===== config.mk =====
export PLATFORM = asap7
export DESIGN_NAME = prm_edge_chk_sched
export DESIGN_NICKNAME = d
export VERILOG_FILES = /design/src/rtl/prm_edge_chk_sched.sv
export SDC_FILE = /design/constraint.sdc
export NUM_CORES = 1
export LEC_CHECK = 0
export BUFFER_PORTS_ARGS = -buffer_cell BUFx2_ASAP7_75t_R
export CORE_ASPECT_RATIO = 0.6
export CORE_MARGIN = 1
export CORE_UTILIZATION = 30
export CORNER = TC
export CTS_CLUSTER_DIAMETER = 10
export DETAILED_ROUTE_END_ITERATION = 8
export GPL_TIMING_DRIVEN = 0
export PLACE_DENSITY = 0.55
export SYNTH_ARGS = -nofsm -noshare
export SYNTH_HDL_FRONTEND = slang
export SYNTH_SLANG_ARGS = --single-unit

===== constraint.sdc =====
# times in ps, capacitances in fF
create_clock -name CLK -period 370 [get_ports CLK]
set_input_delay 74 -clock CLK [delete_from_list [all_inputs] [get_ports CLK]]
set_output_delay 74 -clock CLK [all_outputs]
set_load 2 [all_outputs]

===== src/rtl/prm_edge_chk_sched.sv =====
// Round-robin sequencer for the shared PRM obstacle checker: walks one sample
// code per cycle per granted sweep and reports the first masked sample.
module prm_edge_chk_sched #(
  parameter int unsigned NUM_REQ = 4,
  parameter int unsigned ID_W    = 2,
  parameter int unsigned CODE_W  = 15,
  parameter int unsigned LEN_W   = 8,
  parameter int unsigned STRIDE  = 1
) (
  input  logic                      CLK,
  input  logic                      RST,
  input  logic [NUM_REQ-1:0]        req_valid,
  output logic [NUM_REQ-1:0]        req_ready,
  input  logic [NUM_REQ*CODE_W-1:0] req_code,
  input  logic [NUM_REQ*LEN_W-1:0]  req_len,
  output logic [CODE_W-1:0]         chk_code,
  output logic                      chk_en,
  input  logic                      chk_mask,
  output logic                      rsp_valid,
  input  logic                      rsp_ready,
  output logic [ID_W-1:0]           rsp_id,
  output logic                      rsp_blocked,
  output logic [LEN_W-1:0]          rsp_idx,
  output logic                      busy,
  output logic [31:0]               chk_count
);

  typedef enum logic [1:0] {IDLE, RUN, RESP} state_t;

  state_t            state, state_nxt;
  logic [ID_W-1:0]   ptr;
  logic [ID_W-1:0]   win;
  logic              win_vld;
  logic [CODE_W-1:0] win_code;
  logic [LEN_W-1:0]  win_len;
  logic [LEN_W-1:0]  len_q;
  logic [LEN_W-1:0]  k;
  logic              last;

  // First valid requester at or after the round-robin pointer.
  always_comb begin
    win     = '0;
    win_vld = 1'b0;
    for (int unsigned j = 0; j < NUM_REQ; j++) begin
      if (!win_vld && req_valid[ID_W'((32'(ptr) + j) % NUM_REQ)]) begin
        win_vld = 1'b1;
        win     = ID_W'((32'(ptr) + j) % NUM_REQ);
      end
    end
  end

  assign win_code = req_code[32'(win)*CODE_W +: CODE_W];
  assign win_len  = req_len[32'(win)*LEN_W +: LEN_W];
  assign last     = (k == len_q - LEN_W'(1));

  always_comb begin
    state_nxt = state;
    req_ready = '0;
    case (state)
      IDLE: begin
        if (win_vld) begin
          req_ready[win] = 1'b1;
          state_nxt      = (win_len == '0) ? RESP : RUN;
        end
      end
      RUN:     if (chk_mask || last) state_nxt = RESP;
      RESP:    if (rsp_ready) state_nxt = IDLE;
      default: state_nxt = IDLE;
    endcase
  end

  assign chk_en    = (state == RUN);
  assign rsp_valid = (state == RESP);
  assign busy      = (state != IDLE);

  always_ff @(posedge CLK) begin
    if (RST) begin
      state       <= IDLE;
      ptr         <= '0;
      len_q       <= '0;
      k           <= '0;
      chk_code    <= '0;
      rsp_id      <= '0;
      rsp_blocked <= 1'b0;
      rsp_idx     <= '0;
      chk_count   <= '0;
    end else begin
      state <= state_nxt;
      case (state)
        IDLE: begin
          if (win_vld) begin
            rsp_id      <= win;
            ptr         <= ID_W'((32'(win) + 1) % NUM_REQ);
            len_q       <= win_len;
            k           <= '0;
            rsp_blocked <= 1'b0;
            rsp_idx     <= '0;
            // A zero-length sweep never drives the checker, so chk_code keeps its old value.
            if (win_len != '0) chk_code <= win_code;
          end
        end
        RUN: begin
          if (chk_count != '1) chk_count <= chk_count + 32'd1;
          if (chk_mask) begin
            rsp_blocked <= 1'b1;
            rsp_idx     <= k;
          end else if (last) begin
            rsp_blocked <= 1'b0;
            rsp_idx     <= '0;
          end else begin
            k        <= k + LEN_W'(1);
            chk_code <= chk_code + CODE_W'(STRIDE);
          end
        end
        default: ;
      endcase
    end
  end

endmodule

==> metrics.yaml <==
seqPwrFrac_pct: 31.8
place_congestion: 0.571
ant_nets: 0
fillers: 1311
end_kind: "flip-flop"
die_area_sq_um: 327
power.internal_uw: 670
cellPowerDensity_nw_per_um2: 10000
worstSetupPathType: "flip-flop to flip-flop"
via_per_inst: 7.12
cts_tree: "done"
cap_violations: 0
power_frac_comb_pct: 45.0
dp_cells: 890
rows: 45
start_util_pct: 30.7
core_area_sq_um: 251
cp_data_required_time_ps: 425
p_clk_share_pct: 23.2
path_max_fanout: 7
insertedDiodeCount: 0
p_leak_nw: 98.2
async_flop_share_pct: 0
syn_to_final_growth_pct: 32.2
rsz0062_at_grt: "yes"
wirelength_mm: 2.29
port_buffers: 164
dieHeight_um: 14.4
clockBufferDepth: 2
syn_avg_cell_area_sq_um: 0.121
place_hpwl_mm: 1.70
fmax_mhz: 2510
ioPinCount: 165
path_clk_slew_ps: 28
ir_drop_uv: 3320
grt_max_degree: 16
synth_flop_cell: "DFFHQNx1"
hp-class: "input pin to flip-flop"
switching_share_pct: 34.4
grt_pass1_wl_mm: 3.37
wl_per_cell_um: 2.36
die_x_um: 22.7
synth_area_sq_um: 77.1
finalSetupViolCount: 22
num_vias: 6894
syn_inst: 636
synth_cell_types: 33
fin_crit_sh_pct: 108
drive_above_1_share_pct: 51.6
cts_buffers: 9
cts_max_level: 3
final_net_count: 973
ys_seq_area_share_pct: 29.5
cts_sinks: 78
slew_headroom_pct: 62.7
track_usage_pct: 8.26
gr-total-overflow: 0
fin_hold_ws_ps: 50.4
final_common_cell: "BUFx2"
synth_nets: 736
cts-root-buf: "BUFx4"
period_minus_slack_ps: 399
switchingPower_uw: 352
cp-start-kind: "flip-flop"
synth-warning-count: 1
setup_slack_ps: -28.9
drc: 0
dr.pass1.iters: 4
skew_ps: 4.80
worst_slew_pin_slew_ps: 119
final_cell_mix: "BUFx2 (177), INVx1 (83), DFFHQNx1 (75), BUFx3 (66), OA211x2 (56)"
synth_seq_cells: 78
drtIter0Drc: 163
run_status: "finished, violations left"
grt_pass1_vias: 6107
fin_cells: 968
violations: "negative setup slack"
cp.arrival_ps: 454
slew_violations: 0
worstSkewPairLatency_ps: 67
hold_viol: 0
reg2reg_setup_slack_ps: -29
==> kinds of logic after synthesis <==
family / count (synthesis) / synth area share [%]
XOR/XNOR: 19 / 3.97
flip-flops: 78 / 29.5
buffers and inverters: 125 / 8.68
AO/OA/AOI/OAI: 203 / 32.8
AND/OR/NAND/NOR: 211 / 25.0
==> layer usage <==
layer  global-route usage (%)  wire length [um]  vias to the layer above
M4                       5.32               338                       65
M1                          -                 -                     2734
M5                       1.69                54                        2
M2                       21.5              1030                     3632
M7                          0                 0                        -
M3                       12.5               862                      461
M6                          0                 0                        0
==> cell usage after synthesis, types with 2 or more instances <==
cell type / number / area share (%)
OAI21x1: 14 / 2.1
AND5x1: 2 / 0.30
OA211x2: 56 / 8.5
AO21x1: 52 / 5.9
BUFx2: 39 / 3.7
OR3x1: 29 / 3.3
AO222x2: 9 / 2.0
AND4x1: 2 / 0.26
INVx1: 84 / 4.8
XOR2x2: 5 / 1.0
AOI22x1: 4 / 0.76
OA21x2: 10 / 1.3
OAI22x1: 16 / 3.0
NAND2x1: 48 / 5.4
DFFHQNx1: 78 / 30
OR5x1: 9 / 1.4
OR2x2: 20 / 2.3
AO22x1: 10 / 1.7
BUFx3: 2 / 0.23
XNOR2x2: 13 / 2.7
AO221x1: 2 / 0.38
AO211x2: 16 / 4.8
AOI211x1: 2 / 0.45
OR4x1: 16 / 2.1
AND3x1: 34 / 3.9
AOI21x1: 11 / 1.7
AND2x2: 33 / 3.7
NOR2x1: 15 / 1.7
==> area by class of cell <==
type / count / area, sq um / share of cell area [%]
Clock inverter: 4 / 0.437 / 0.429
Tap cell: 90 / 2.62 / 2.58
Timing Repair Buffer: 229 / 18.3 / 17.9
Multi-Input combinational cell: 434 / 48.1 / 47.2
Sequential cell: 78 / 22.8 / 22.4
Inverter: 84 / 3.69 / 3.62
Buffer: 37 / 3.81 / 3.73
Clock buffer: 12 / 2.23 / 2.19
==> what timing repair did <==
action	4_1_cts	5_1_grt
setup buffers	58	7
pin swaps	28	30
gates resized for setup	51	9
setup endpoints to repair	35	42
cloned	4	0
hold buffers	0	0
==> worst max-delay path, cell delays in order, from the launching register on <==
cell,delay (ps)
DFFHQNx1,69
AO221x1,30
BUFx3,25
BUFx6f,20
OAI21x1,13
BUFx3,25
BUFx6f,21
AO211x2,29
AOI22x1,18
AND4x1,39
BUFx6f,23
OA211x2,38
OA211x2,32
==> sequential cells by signal, summed over array words and instances (netlist names) <==
register and count:
chk_code 15, chk_count 32, k 8, len_q 8, ptr 2, rsp_blocked 1
rsp_id 2, rsp_idx 8, state 2
==> power by group through the flow <==
| stage | combinational, mW | sequential, mW | clock, mW |
|---|---|---|---|
| 2_1_floorplan | 0.317 | 0.333 | 0 |
| 3_3_place_gp | 0.402 | 0.339 | 0 |
| 3_5_place_dp | 0.402 | 0.339 | 0 |
| 4_1_cts | 0.456 | 0.325 | 0.239 |
| 5_1_grt | 0.480 | 0.327 | 0.247 |
| 6_report | 0.459 | 0.325 | 0.237 |
==> per-stage QoR <==
| step | setup TNS, ps | power (mW) | setup WS, ps | utilization [%] | cell area, sq um |
|---|---|---|---|---|---|
| final | -425 | 1.02 | -28.9 | 40.7 | 102 |
| after global routing | -691 | 1.05 | -39.1 | 40.7 | 102 |
| after CTS | -451 | 1.02 | -32.7 | 40.5 | 102 |
| after detailed placement | -1424 | 0.741 | -66.7 | 36.7 | 91.9 |
| after global placement | -1417 | 0.741 | -66.7 | 36.7 | 91.9 |
| after floorplan | -141 | 0.651 | -30.7 | - | 77.3 |
==> worst paths after layout <==
path         startpoint      endpoint  cells after the start
max              ptr[0]  chk_code[11]                     12
min           rsp_ready      state[1]                      4
max reg2reg      ptr[0]  chk_code[11]                     12
min reg2reg    len_q[7]      len_q[7]                      1
(Power assumes the default switching activity.)
